**src/rtl/ahb_apb_pkg.sv**
```systemverilog
// rtl/ahb_apb_pkg.sv - AHB-to-APB bridge encodings, address map and error-FSM state type
package ahb_apb_pkg;

  typedef enum logic [1:0] {
    HTRANS_IDLE   = 2'b00,
    HTRANS_BUSY   = 2'b01,
    HTRANS_NONSEQ = 2'b10,
    HTRANS_SEQ    = 2'b11
  } htrans_e;

  localparam logic [1:0] HRESP_OKAY  = 2'b00;
  localparam logic [1:0] HRESP_ERROR = 2'b01;

  localparam logic [31:0] REG0_BASE  = 32'h8000_0000;
  localparam logic [31:0] REG0_LIMIT = 32'h83FF_FFFF;
  localparam logic [31:0] REG1_BASE  = 32'h8400_0000;
  localparam logic [31:0] REG1_LIMIT = 32'h87FF_FFFF;
  localparam logic [31:0] REG2_BASE  = 32'h8800_0000;
  localparam logic [31:0] REG2_LIMIT = 32'h8BFF_FFFF;

  localparam logic [2:0] SELX_NONE = 3'b000;
  localparam logic [2:0] SELX_0    = 3'b001;
  localparam logic [2:0] SELX_1    = 3'b010;
  localparam logic [2:0] SELX_2    = 3'b100;

  typedef enum logic [1:0] {
    ERR_IDLE = 2'b00,
    ERR_1    = 2'b01,
    ERR_2    = 2'b10
  } err_state_e;

  function automatic logic is_active(input logic [1:0] trans);
    return (trans == HTRANS_NONSEQ) || (trans == HTRANS_SEQ);
  endfunction

endpackage

```
**src/rtl/ahb_slave_if_if.sv**
```systemverilog
// rtl/ahb_slave_if_if.sv - AHB slave-side bus bundle with master/slave modports
interface ahb_slave_if_if;

  logic        Hwrite;
  logic        Hreadyin;
  logic [1:0]  Htrans;
  logic [31:0] Haddr;
  logic [31:0] Hwdata;
  logic [31:0] Prdata;
  logic        valid;
  logic [31:0] Haddr1;
  logic [31:0] Haddr2;
  logic [31:0] Hwdata1;
  logic [31:0] Hwdata2;
  logic        Hwrite_reg;
  logic [2:0]  temp_selx;
  logic [31:0] Hrdata;
  logic [1:0]  Hresp;
  logic        Hready_err;

  modport slave (
    input  Hwrite, Hreadyin, Htrans, Haddr, Hwdata, Prdata,
    output valid, Haddr1, Haddr2, Hwdata1, Hwdata2, Hwrite_reg,
    output temp_selx, Hrdata, Hresp, Hready_err
  );

  modport master (
    output Hwrite, Hreadyin, Htrans, Haddr, Hwdata, Prdata,
    input  valid, Haddr1, Haddr2, Hwdata1, Hwdata2, Hwrite_reg,
    input  temp_selx, Hrdata, Hresp, Hready_err
  );

endinterface

```
**src/rtl/ahb_addr_decode.sv**
```systemverilog
// rtl/ahb_addr_decode.sv - combinational address to one-hot peripheral select plus mapped flag
module ahb_addr_decode
  import ahb_apb_pkg::*;
(
  input  logic [31:0] i_addr,
  output logic [2:0]  o_selx,
  output logic        o_mapped
);

  always_comb begin
    o_selx = SELX_NONE;
    if (i_addr >= REG0_BASE && i_addr <= REG0_LIMIT) begin
      o_selx = SELX_0;
    end else if (i_addr >= REG1_BASE && i_addr <= REG1_LIMIT) begin
      o_selx = SELX_1;
    end else if (i_addr >= REG2_BASE && i_addr <= REG2_LIMIT) begin
      o_selx = SELX_2;
    end
  end

  assign o_mapped = (o_selx != SELX_NONE);

endmodule

```
**src/rtl/ahb_slave_if.sv**
```systemverilog
// rtl/ahb_slave_if.sv - AHB slave front end: address/data pipeline, select decode, optional error response
// Define AHB_ERR_RESP_EN to build the two-cycle ERROR response for unmapped transfers.
module ahb_slave_if
  import ahb_apb_pkg::*;
(
  input  logic           Hclk,
  input  logic           Hreset,
  ahb_slave_if_if.slave  bus
);

  logic [31:0] r_haddr1;
  logic [31:0] r_haddr2;
  logic [31:0] r_hwdata1;
  logic [31:0] r_hwdata2;
  logic        r_hwrite;

  logic [2:0]  w_sel_now;
  logic        w_mapped_now;
  logic [2:0]  w_sel1;
  logic        w_mapped1;
  logic        w_active;
  logic [1:0]  w_hresp;
  logic        w_hready_err;

  ahb_addr_decode u_dec_now (
    .i_addr   (bus.Haddr),
    .o_selx   (w_sel_now),
    .o_mapped (w_mapped_now)
  );

  ahb_addr_decode u_dec_stage1 (
    .i_addr   (r_haddr1),
    .o_selx   (w_sel1),
    .o_mapped (w_mapped1)
  );

  assign w_active = bus.Hreadyin & is_active(bus.Htrans);

  always_ff @(posedge Hclk or posedge Hreset) begin
    if (Hreset) begin
      r_haddr1  <= '0;
      r_haddr2  <= '0;
      r_hwdata1 <= '0;
      r_hwdata2 <= '0;
      r_hwrite  <= 1'b0;
    end else if (bus.Hreadyin) begin
      r_haddr1  <= bus.Haddr;
      r_haddr2  <= r_haddr1;
      r_hwdata1 <= bus.Hwdata;
      r_hwdata2 <= r_hwdata1;
      r_hwrite  <= bus.Hwrite;
    end
  end

`ifdef AHB_ERR_RESP_EN
  err_state_e r_err_state;
  err_state_e w_err_next;
  logic       w_err_req;

  assign w_err_req = w_active & ~w_mapped_now;

  always_ff @(posedge Hclk or posedge Hreset) begin
    if (Hreset) begin
      r_err_state <= ERR_IDLE;
    end else begin
      r_err_state <= w_err_next;
    end
  end

  // ERR_1 is the stalling cycle and always completes into ERR_2.
  always_comb begin
    w_err_next = r_err_state;
    case (r_err_state)
      ERR_IDLE: if (w_err_req) w_err_next = ERR_1;
      ERR_1:    w_err_next = ERR_2;
      ERR_2:    w_err_next = w_err_req ? ERR_1 : ERR_IDLE;
      default:  w_err_next = ERR_IDLE;
    endcase
  end

  always_comb begin
    w_hresp      = HRESP_OKAY;
    w_hready_err = 1'b1;
    case (r_err_state)
      ERR_1: begin
        w_hresp      = HRESP_ERROR;
        w_hready_err = 1'b0;
      end
      ERR_2: begin
        w_hresp      = HRESP_ERROR;
        w_hready_err = 1'b1;
      end
      default: begin
        w_hresp      = HRESP_OKAY;
        w_hready_err = 1'b1;
      end
    endcase
  end
`else
  assign w_hresp      = HRESP_OKAY;
  assign w_hready_err = 1'b1;
`endif

  // The select term guards against a decoder whose flag and code disagree.
  assign bus.valid      = w_active & w_mapped_now & (w_sel_now != SELX_NONE);
  assign bus.temp_selx  = w_mapped1 ? w_sel1 : SELX_NONE;
  assign bus.Haddr1     = r_haddr1;
  assign bus.Haddr2     = r_haddr2;
  assign bus.Hwdata1    = r_hwdata1;
  assign bus.Hwdata2    = r_hwdata2;
  assign bus.Hwrite_reg = r_hwrite;
  assign bus.Hrdata     = bus.Prdata;
  assign bus.Hresp      = w_hresp;
  assign bus.Hready_err = w_hready_err;

endmodule

```
**src/flat_wrapper.sv**
```systemverilog
// flat-port wrapper written by rule: the top's interface ports become plain ports
module ahb_slave_if_flat import ahb_apb_pkg::*;
  (Hclk, Hreset, bus_Hwrite, bus_Hreadyin, bus_Htrans, bus_Haddr, bus_Hwdata, bus_Prdata, bus_valid, bus_Haddr1, bus_Haddr2, bus_Hwdata1, bus_Hwdata2, bus_Hwrite_reg, bus_temp_selx, bus_Hrdata, bus_Hresp, bus_Hready_err);
  ahb_slave_if_if bus_i ();
  input  logic Hclk;
  input  logic Hreset;
  input wire logic [$bits(bus_i.Hwrite)-1:0] bus_Hwrite;
  input wire logic [$bits(bus_i.Hreadyin)-1:0] bus_Hreadyin;
  input wire logic [$bits(bus_i.Htrans)-1:0] bus_Htrans;
  input wire logic [$bits(bus_i.Haddr)-1:0] bus_Haddr;
  input wire logic [$bits(bus_i.Hwdata)-1:0] bus_Hwdata;
  input wire logic [$bits(bus_i.Prdata)-1:0] bus_Prdata;
  output wire logic [$bits(bus_i.valid)-1:0] bus_valid;
  output wire logic [$bits(bus_i.Haddr1)-1:0] bus_Haddr1;
  output wire logic [$bits(bus_i.Haddr2)-1:0] bus_Haddr2;
  output wire logic [$bits(bus_i.Hwdata1)-1:0] bus_Hwdata1;
  output wire logic [$bits(bus_i.Hwdata2)-1:0] bus_Hwdata2;
  output wire logic [$bits(bus_i.Hwrite_reg)-1:0] bus_Hwrite_reg;
  output wire logic [$bits(bus_i.temp_selx)-1:0] bus_temp_selx;
  output wire logic [$bits(bus_i.Hrdata)-1:0] bus_Hrdata;
  output wire logic [$bits(bus_i.Hresp)-1:0] bus_Hresp;
  output wire logic [$bits(bus_i.Hready_err)-1:0] bus_Hready_err;
  assign bus_i.Hwrite = bus_Hwrite;
  assign bus_i.Hreadyin = bus_Hreadyin;
  assign bus_i.Htrans = bus_Htrans;
  assign bus_i.Haddr = bus_Haddr;
  assign bus_i.Hwdata = bus_Hwdata;
  assign bus_i.Prdata = bus_Prdata;
  assign bus_valid = bus_i.valid;
  assign bus_Haddr1 = bus_i.Haddr1;
  assign bus_Haddr2 = bus_i.Haddr2;
  assign bus_Hwdata1 = bus_i.Hwdata1;
  assign bus_Hwdata2 = bus_i.Hwdata2;
  assign bus_Hwrite_reg = bus_i.Hwrite_reg;
  assign bus_temp_selx = bus_i.temp_selx;
  assign bus_Hrdata = bus_i.Hrdata;
  assign bus_Hresp = bus_i.Hresp;
  assign bus_Hready_err = bus_i.Hready_err;
  ahb_slave_if u_core (.Hclk(Hclk), .Hreset(Hreset), .bus(bus_i));
endmodule
```
**config.mk**
```make
export PLATFORM = ihp-sg13g2
export DESIGN_NAME = ahb_slave_if_flat
export DESIGN_NICKNAME = d
export VERILOG_FILES = /design/src/rtl/ahb_apb_pkg.sv /design/src/rtl/ahb_slave_if_if.sv /design/src/rtl/ahb_addr_decode.sv /design/src/rtl/ahb_slave_if.sv /design/src/flat_wrapper.sv
export SDC_FILE = /design/constraint.sdc
export NUM_CORES = 1
export LEC_CHECK = 0
export BUFFER_PORTS_ARGS = -buffer_cell sg13g2_buf_4
export CAP_MARGIN = 20
export CORE_MARGIN = 20
export CORE_UTILIZATION = 48
export CTS_CLUSTER_DIAMETER = 100
export DETAILED_ROUTE_END_ITERATION = 7
export PLACE_DENSITY_LB_ADDON = 0.1
export RECOVER_POWER = 100
export SYNTH_ARGS = -nofsm -noshare
export SYNTH_HDL_FRONTEND = slang
export SYNTH_SLANG_ARGS = --single-unit
```
**constraint.sdc**
```tcl
create_clock -name Hclk -period 3.3 [get_ports Hclk]
set_clock_uncertainty 0.15 [all_clocks]
set_input_delay 0 -clock Hclk [delete_from_list [all_inputs] [get_ports Hclk]]
set_output_delay 0 -clock Hclk [all_outputs]
set_load 0.02 [all_outputs]
```
==> impl_metrics.env, run 1 <==
export IMPL_reg2reg_from="u_core.bus.Haddr1[29]"
export IMPL_drv_fanout=1
export IMPL_hold_path_class="in -> reg"
export IMPL_crit_arrival_ps=1620
export IMPL_cts_buffer_depth=3
export IMPL_clkPwrFrac_pct=40.3
export IMPL_sw_frac_of_total_pct=18.47
export IMPL_critical_path_class="in -> reg"
export IMPL_worst_hold_startpoint="bus_Haddr[26]"
export IMPL_root_buffer="buf_8"
export IMPL_r2r_cells=2
export IMPL_die_h_um=181.0
export IMPL_p_leak_nw=468.8
export IMPL_wl_metal3_um=9922
export IMPL_ys_seq_area_share_pct=66.23
export IMPL_nets=778
export IMPL_syn_area_mm2=0.009542
export IMPL_drt_iter0_markers=117
export IMPL_die_width_um=181.0
export IMPL_worst_r2r_endpoint="u_core.bus.Haddr1[29]"
export IMPL_yosys_register_bits=129
export IMPL_crit_chain="dlygate4sd3_1 > dlygate4sd2_1 > buf_1 > buf_1 > buf_1 > buf_1 > mux2_1"
export IMPL_violations="max-fanout violations"
export IMPL_start_kind="primary input"
export IMPL_setup_violations=0
export IMPL_vias_per_cell=5.356
export IMPL_cts_resized=0
export IMPL_numClockSinks=129
export IMPL_die_area_mm2=0.03276
export IMPL_cap_violations=0
export IMPL_cts_buffers=49
export IMPL_area_growth_pct=49.74
export IMPL_period_minus_slack_ps=1528
export IMPL_rows=36
export IMPL_io_buffers=201
export IMPL_crit_path_top_delay_cell="dlygate4sd3_1"
export IMPL_grt_pass1_vias=4192
export IMPL_n_tap_cell=0
export IMPL_clk_pin_slew_worst_paths_ps=30
export IMPL_slew_headroom_pct=90.20
export IMPL_wl_metal2_um=13150
export IMPL_min_period_over_period_pct=46.30
export IMPL_most_common_layout_cells="173 x buf_1, 129 x dfrbpq_1, 126 x mux2_1, 106 x dlygate4sd3_1, 66 x buf_4"
export IMPL_hold_viol_final=0
export IMPL_firstDrtPassIters=4
export IMPL_clock_latency_ps=360
export IMPL_r2r_setup_slack_ps=2330
export IMPL_final_util_pct=74.66
export IMPL_drive_gt1_share_pct=17.19
export IMPL_htree_num_levels=5
export IMPL_rsz0062_at_grt="false"
export IMPL_slew_viol_final=0
export IMPL_core_mm2=0.01914
export IMPL_critPathMaxStageDelay_ps=350
export IMPL_fillers=713
export IMPL_worstMarginPinSlew_ps=245.8
export IMPL_status="finished, violations left"
export IMPL_routabilityCongestion=0.5917
export IMPL_antenna_found_initial=0
export IMPL_hold_depth=4
export IMPL_hpwl_um=15210
export IMPL_diodes=0
export IMPL_globalRoute_totalOverflow=0
export IMPL_path_common_cell="buf_1"
export IMPL_grt_pass1_wl_um=34240
export IMPL_ys_types=16
export IMPL_syn_avg_cell_area_um2=29.27
export IMPL_drc_errors=0
export IMPL_cellPowerDensity_mw_per_mm2=345.5
export IMPL_fin_tns_setup_ps=0
export IMPL_peakVddDrop_mv=4.304
export IMPL_final_common_cell="buf_1"
export IMPL_switchingPower_w=0.0009120
export IMPL_initial_core_util_pct=49.86
export IMPL_crit_fanout=8
export IMPL_route_metal4_wl_um=63
export IMPL_critical_path_required_ps=3390
export IMPL_syn_inst=326
export IMPL_ys_warn_count=1
export IMPL_tritoncts="built"
export IMPL_grt_max_degree=17
export IMPL_finalWirelength_um=23140
export IMPL_p_int_w=0.004025
export IMPL_seqPwrFrac_pct=48.3
export IMPL_wl_per_cell_um=34.28
export IMPL_combPwrFrac_pct=11.4
export IMPL_ant_nets=0
export IMPL_end_kind="register"
export IMPL_grt_usage_pct=9.505
export IMPL_ios=270
export IMPL_hold_end="u_core.bus.Haddr1[26]"
export IMPL_fmax_ghz=0.6545
export IMPL_vias=3615
## worst max-delay path by stage
stage | startpoint | to
6_report | bus_Hreadyin | u_core.bus.Haddr1[10]
5_1_grt | bus_Hreadyin | u_core.bus.Haddr2[4]
4_1_cts | bus_Hreadyin | bus_valid
3_5_place_dp | bus_Hreadyin | u_core.bus.Haddr2[11]
3_3_place_gp | bus_Hreadyin | u_core.bus.Hwdata1[9]
2_1_floorplan | Hreset | u_core.bus.Haddr1[0]
## worst max-delay path: cells and delay by family
family | cells | cell delay [ps]
buffers and inverters | 6 | 1410
muxes | 1 | 200
## power groups by stage
stage          sequential, W  combinational [W]  clock [W]
5_1_grt              0.00240           0.000602    0.00209
2_1_floorplan        0.00251           0.000199          0
6_report             0.00238           0.000563    0.00199
3_3_place_gp         0.00240           0.000580          0
3_5_place_dp         0.00241           0.000583          0
4_1_cts              0.00239           0.000684    0.00200
## Yosys cell counts
library cell    n  area (µm²)
dfrbpq_1      129        6320
nor4_1          4       43.55
nand2b_1        2       18.14
buf_8           1       23.59
or2_1           2       18.14
mux2_1        126        2286
nand2_2         1       10.89
tielo           1       7.258
nand2_1         2       14.52
o21ai_1         3       27.22
tiehi           1       7.258
inv_1           4       21.77
and2_1          1       9.072
buf_16          9       408.2
buf_4           5       72.58
buf_1          35       254.0
## metal layers
layer   vias up  track usage [%]  part of all wire, %
Metal1     1911                -                    -
Metal2     1689            24.23                   57
Metal3       15            14.85                   43
Metal4        0                0                 0.27
Metal5        -                0                    0
## layout make-up
class | count | area, µm² | share of cell area [%]
Clock buffer | 49 | 1504 | 10.53
Clock inverter | 1 | 5.443 | 0.03810
Inverter | 4 | 21.77 | 0.1524
Multi-Input combinational cell | 141 | 2428 | 16.99
Sequential cell | 129 | 6320 | 44.23
Tie cell | 3 | 21.77 | 0.1524
Timing Repair Buffer | 348 | 3988 | 27.91
## what timing repair did
item,in CTS,in global routing
endpoints found under the hold margin,113,0
hold buffers,106,0
setup buffers,0,0
## cells by family (layout without fill, tap and decap cells)
family | after synthesis | count (layout) | synth area share (%)
and+or+nand+nor | 12 | 12 | 1.198
muxes | 126 | 126 | 23.96
buffers and inverters | 54 | 402 | 8.176
DFF | 129 | 129 | 66.23
other | 2 | 3 | 0.1521
AOI/OAI and AO/OA | 3 | 3 | 0.2852
## through the flow
stage / instance area [µm²] / setup slack (ps) / instances / power, W / hold slack, ps
after detailed placement: 12010 / 1898 / 519 / 0.002988 / -149.9
after global routing: 14290 / 1680 / 675 / 0.005095 / 31.74
after global placement: 12010 / 1924 / 519 / 0.002979 / -149.9
final: 14290 / 1772 / 675 / 0.004937 / 50.37
after CTS: 15250 / 1866 / 675 / 0.005082 / 23.91
after floorplan: 9549 / 736.5 / 327 / 0.002704 / -58.60
(Power assumes the default switching activity.)
==> run 2: changes to the inputs <==
--- a/config.mk
+++ b/config.mk
@@ -8,7 +8,7 @@
 export BUFFER_PORTS_ARGS = -buffer_cell sg13g2_buf_4
 export CAP_MARGIN = 20
 export CORE_MARGIN = 20
-export CORE_UTILIZATION = 48
+export CORE_UTILIZATION = 43
 export CTS_CLUSTER_DIAMETER = 100
 export DETAILED_ROUTE_END_ITERATION = 7
 export PLACE_DENSITY_LB_ADDON = 0.1
==> constraint.sdc (replaced) <==
create_clock -name Hclk -period 1.2 [get_ports Hclk]
set_clock_uncertainty 0.15 [all_clocks]
set_input_delay 0 -clock Hclk [delete_from_list [all_inputs] [get_ports Hclk]]
set_output_delay 0 -clock Hclk [all_outputs]
set_load 0.02 [all_outputs]
==> run 2 against run 1 <==
The run still ends with max-fanout violations unresolved. Non-clock buffer count increased by 65. Cell area increased by 7.9%. Global-route usage decreased by 1.1 points. First-iteration DRC count decreased by 22%. Core utilization decreased by 2.5 points. Die area increased by 9.0%. Count of clock-buffer cells in the layout unchanged. Wire length increased by 7.3%. Cell count increased by 9.6%. Critical endpoint is now u_core.bus.Haddr1[24]. Largest cell class unchanged.
==> impl_metrics.env, run 2 (synthesized netlist as in run 1, its figures left out) <==
export IMPL_cts_setup_buffers=0
export IMPL_cp_num_buf_inv=5
export IMPL_core_mm2=0.02137
export IMPL_p_leak_nw=554.1
export IMPL_combPwrFrac_pct=12.9
export IMPL_tritoncts="built"
export IMPL_p_total_w=0.01387
export IMPL_r2r_cells=2
export IMPL_drt_iter0_markers=91
export IMPL_grt_usage_pct=8.371
export IMPL_crit_arrival_ps=1240
export IMPL_dp_slack_ps=203.2
export IMPL_htree_num_levels=5
export IMPL_cts_buffer_depth=3
export IMPL_seqPwrFrac_pct=47.3
export IMPL_crit_fanout=8
export IMPL_firstDrtPassIters=4
export IMPL_die_h_um=189.0
export IMPL_violations="max-fanout violations"
export IMPL_die_width_um=189.0
export IMPL_final_common_cell="buf_1"
export IMPL_grt_pass1_vias=4384
export IMPL_numClockSinks=129
export IMPL_crit_path_top_delay_cell="dlygate4sd3_1"
export IMPL_reg2reg_from="u_core.bus.Hwdata1[13]"
export IMPL_cts_buffers=49
export IMPL_period_minus_slack_ps=1153
export IMPL_slew_viol_final=0
export IMPL_n_tap_cell=0
export IMPL_hpwl_um=15900
export IMPL_critical_path_required_ps=1290
export IMPL_initial_core_util_pct=44.64
export IMPL_ant_nets=0
export IMPL_multi_input_area_mm2=0.002468
export IMPL_vias_per_cell=5.226
export IMPL_sw_frac_of_total_pct=18.72
export IMPL_clkPwrFrac_pct=39.8
export IMPL_fin_ws_ps=46.75
export IMPL_finalWirelength_um=24820
export IMPL_slew_headroom_pct=89.63
export IMPL_most_common_layout_cells="166 x buf_1, 160 x dlygate4sd3_1, 129 x dfrbpq_1, 126 x mux2_1, 77 x buf_4"
export IMPL_path_common_cell="dlygate4sd3_1"
export IMPL_clock_latency_ps=360
export IMPL_drive_gt1_share_pct=18.92
export IMPL_die_area_mm2=0.03571
export IMPL_nets=843
export IMPL_cp_top_family="buffers and inverters"
export IMPL_crit_chain="buf_4 > buf_8 > dlygate4sd3_1 > buf_1 > mux2_1 > dlygate4sd3_1"
export IMPL_peakVddDrop_mv=12.39
export IMPL_start_kind="primary input"
export IMPL_fin_tns_setup_ps=0
export IMPL_r2r_setup_slack_ps=220
export IMPL_fmax_ghz=0.8671
export IMPL_globalRoute_totalOverflow=0
export IMPL_ios=270
export IMPL_root_buffer="buf_8"
export IMPL_rows=38
export IMPL_cap_violations=0
export IMPL_setup_violations=0
export IMPL_wl_per_cell_um=33.54
export IMPL_routabilityCongestion=0.5825
export IMPL_critPathLaunch="bus_Hreadyin"
export IMPL_hold_end="u_core.bus.Haddr1[26]"
export IMPL_hold_viol_final=0
export IMPL_grt_max_degree=17
export IMPL_hold_path_class="in -> reg"
export IMPL_area_growth_pct=61.61
export IMPL_switchingPower_w=0.002596
export IMPL_io_buffers=201
export IMPL_grt_pass1_wl_um=33460
export IMPL_worst_hold_startpoint="bus_Hreadyin"
export IMPL_status="finished, violations left"
export IMPL_drv_fanout=1
export IMPL_critPathMaxStageDelay_ps=380
export IMPL_clk_pin_slew_worst_paths_ps=20
export IMPL_antenna_found_initial=0
export IMPL_p_int_w=0.01127
export IMPL_worstMarginPinSlew_ps=260.0
export IMPL_fillers=844
export IMPL_end_kind="register"
export IMPL_final_util_pct=72.15
export IMPL_drc_errors=0
export IMPL_regArea_mm2=0.006320
export IMPL_min_period_over_period_pct=96.10
export IMPL_worst_r2r_endpoint="u_core.bus.Hwdata1[13]"
export IMPL_diodes=0
export IMPL_critical_path_class="in -> reg"
export IMPL_cellPowerDensity_mw_per_mm2=899.3
export IMPL_hold_depth=5
export IMPL_rsz0062_at_grt="true"
export IMPL_vias=3867
## run 2: power groups by stage
stage | clock network (W) | registers, W | logic [W]
5_1_grt | 0.00580 | 0.00661 | 0.00190
4_1_cts | 0.00556 | 0.00659 | 0.00197
2_1_floorplan | 0 | 0.00685 | 0.000546
6_report | 0.00552 | 0.00656 | 0.00178
3_3_place_gp | 0 | 0.00661 | 0.00163
3_5_place_dp | 0 | 0.00662 | 0.00163
## run 2: area by class of cell
class,count,share of cell area (%)
sequential,129,40.98
clock inverter,1,0.03530
clock buffer,49,9.754
tie,3,0.1412
timing repair buffer,413,32.95
multi-input combinational,141,16.00
inverter,4,0.1412
## run 2: worst max path at each step
stage | end | slack [ps] | cells past startpoint
after detailed placement | u_core.bus.Haddr2[11] | 200 | 5
final | u_core.bus.Haddr1[24] | 50 | 6
after floorplan | u_core.bus.Haddr1[0] | 280 | 1
after global placement | u_core.bus.Haddr1[29] | 300 | 4
after CTS | bus_temp_selx[0] | -30 | 3
after global routing | bus_temp_selx[0] | -20 | 3
## run 2: per-stage QoR
step	area (µm²)	hold slack, ps	cells
finish	15420	12.82	740
global route	15420	31.21	740
CTS	15600	-182.8	697
detailed placement	12180	-149.9	530
global placement	12170	-149.9	529
floorplan	9555	-58.60	327
## run 2: metal layers
layer	vias to the layer above	global-route usage (%)	wire, µm
Metal1	2045	-	-
Metal2	1804	20.40	13870
Metal4	0	0.08702	176
Metal5	-	0	0
Metal3	18	13.74	10770
## run 2: tightest hold or removal path: stages
cell     delay, ps
buf_4           70
buf_1          120
buf_1          180
nand2_1         60
o21ai_1         40
## run 2: timing repair
item | CTS | global route
gates resized for setup | 0 | 5
endpoints found under the setup margin | 2 | 3
pin swaps | 0 | 0
hold endpoints to repair | 165 | 56
hold buffers | 117 | 43
==> run 3: changes to the inputs <==
--- a/config.mk
+++ b/config.mk
@@ -7,7 +7,8 @@
 export LEC_CHECK = 0
 export BUFFER_PORTS_ARGS = -buffer_cell sg13g2_buf_4
 export CAP_MARGIN = 20
-export CORE_MARGIN = 20
+export CORE_ASPECT_RATIO = 0.5
+export CORE_MARGIN = 17
 export CORE_UTILIZATION = 43
 export CTS_CLUSTER_DIAMETER = 100
 export DETAILED_ROUTE_END_ITERATION = 7
==> run 3 against run 2 <==
Register-to-register slack about the same. Setup slack worse by 44 ps. Die area down 4.5%. Total power up 1.6%. The flow still finishes with violations (max-fanout violations). Sequential power about the same. Clock power about the same. Highest routed layer unchanged. Wire length down 7.3%. Critical path type is now reg -> out. Critical path depth down 3. Combinational power up 11%.
==> impl_metrics.env, run 3 (synthesized netlist as in run 1, its figures left out) <==
export IMPL_status="finished, violations left"
export IMPL_worstMarginPinSlew_ps=264.8
export IMPL_drc_errors=0
export IMPL_violations="max-fanout violations"
export IMPL_drt_iter0_markers=203
export IMPL_critical_path_required_ps=1050
export IMPL_io_buffers=201
export IMPL_route_metal4_wl_um=165
export IMPL_crit_arrival_ps=1050
export IMPL_cap_violations=0
export IMPL_globalRoute_totalOverflow=0
export IMPL_period_minus_slack_ps=1197
export IMPL_slew_viol_final=0
export IMPL_cellPowerDensity_mw_per_mm2=887.3
export IMPL_regArea_mm2=0.006329
export IMPL_area_growth_pct=66.50
export IMPL_clock_latency_ps=360
export IMPL_grt_usage_pct=8.295
export IMPL_cts_buffers=49
export IMPL_antenna_found_initial=0
export IMPL_hpwl_um=14490
export IMPL_p_leak_nw=557.6
export IMPL_crit_chain="or2_2 > nor4_2 > buf_4"
export IMPL_end_kind="output port"
export IMPL_critPathMaxStageDelay_ps=190
export IMPL_slew_headroom_pct=89.44
export IMPL_cts_buffer_depth=3
export IMPL_die_h_um=139.3
export IMPL_routabilityCongestion=0.5604
export IMPL_crit_fanout=3
export IMPL_final_util_pct=74.04
export IMPL_most_common_layout_cells="203 x buf_4, 136 x dlygate4sd3_1, 126 x mux2_1, 124 x dfrbpq_1"
export IMPL_grt_max_degree=17
export IMPL_fin_tns_setup_ps=0
export IMPL_ant_nets=0
export IMPL_rsz0062_at_grt="true"
export IMPL_finalWirelength_um=23000
export IMPL_grt_pass1_wl_um=32230
export IMPL_wl_metal2_um=13950
export IMPL_wl_per_cell_um=32.30
export IMPL_hold_viol_final=0
export IMPL_htree_num_levels=5
export IMPL_core_mm2=0.02146
export IMPL_grt_pass1_vias=4271
export IMPL_die_width_um=244.7
export IMPL_setup_violations=0
export IMPL_min_period_over_period_pct=99.76
export IMPL_clk_pin_slew_worst_paths_ps=20
export IMPL_fmax_ghz=0.8353
export IMPL_wl_metal3_um=8889
export IMPL_numClockSinks=129
export IMPL_fillers=762
export IMPL_crit_path_top_delay_cell="dfrbpq_2"
export IMPL_die_area_mm2=0.03409
export IMPL_tritoncts="built"
export IMPL_nets=815
export IMPL_initial_core_util_pct=44.47
export IMPL_final_common_cell="buf_4"
export IMPL_drv_fanout=1
export IMPL_root_buffer="buf_8"
export IMPL_drive_gt1_share_pct=38.62
export IMPL_hold_path_class="in -> reg"
export IMPL_ios=270
export IMPL_p_total_w=0.01410
export IMPL_rows=27
export IMPL_diodes=0
export IMPL_start_kind="register"
export IMPL_n_tap_cell=0
export IMPL_vias=3768
export IMPL_r2r_setup_slack_ps=230
export IMPL_firstDrtPassIters=4
export IMPL_vias_per_cell=5.292
export IMPL_multi_input_area_mm2=0.002468
export IMPL_critical_path_class="reg -> out"
export IMPL_peakVddDrop_mv=9.271
[run 3: timing repair]
item                                    4_1_cts  5_1_grt
resized for setup                             0       10
pin swaps                                     0        3
endpoints found under the hold margin       152       37
endpoints found under the setup margin        3        6
hold buffers                                115       24
setup buffers                                 0        3
[run 3: final timing paths]
check                                        from                      to  cells past startpoint
max in group asynchronous                  Hreset  u_core.bus.Hwdata1[26]                      5
max reg2reg                 u_core.bus.Haddr1[12]   u_core.bus.Haddr1[12]                      2
min reg2reg                u_core.bus.Hwdata2[21]  u_core.bus.Hwdata2[21]                      1
max                         u_core.bus.Haddr1[28]        bus_temp_selx[1]                      3
min in group asynchronous                  Hreset  u_core.bus.Hwdata1[20]                      3
min                                  bus_Hreadyin   u_core.bus.Haddr2[18]                      4
[run 3: final cells by class]
class | count | area share [%]
Sequential cell | 129 | 39.84
Inverter | 4 | 0.1370
Timing Repair Buffer | 385 | 34.86
Clock inverter | 1 | 0.03426
Tie cell | 3 | 0.1370
Multi-Input combinational cell | 141 | 15.53
Clock buffer | 49 | 9.468
[run 3: critical path, delay by kind of cell, from the launching register on]
| family | cells | cell delay, ps |
|---|---|---|
| buf+inv | 1 | 160 |
| flops | 1 | 190 |
| simple gates | 2 | 340 |
[run 3: through the flow]
stage / hold slack, ps / setup slack [ps] / area, µm² / cells
after detailed placement: -149.9 / 260.2 / 12120 / 523
after CTS: -149.7 / -45.88 / 15500 / 688
final: 1.121 / 2.857 / 15890 / 712
after global routing: 10.46 / -56.42 / 15890 / 712
after floorplan: -58.60 / 281.9 / 9555 / 327
after global placement: -149.9 / 267.4 / 12120 / 523
[run 3: power breakdown]
group / switching (W) / internal (W) / total, W
registers: 0.000231 / 0.00636 / 0.00659
logic: 0.000778 / 0.00120 / 0.00198
clock network: 0.00159 / 0.00394 / 0.00553
total: 0.00260 / 0.0115 / 0.0141
[run 3: layer usage]
layer / share of wire [%] / GRT usage, % / up-vias
Metal1: - / - / 1986
Metal5: 0 / 0 / -
Metal4: 0.72 / 0.1796 / 0
Metal3: 39 / 12.37 / 26
Metal2: 61 / 21.62 / 1756
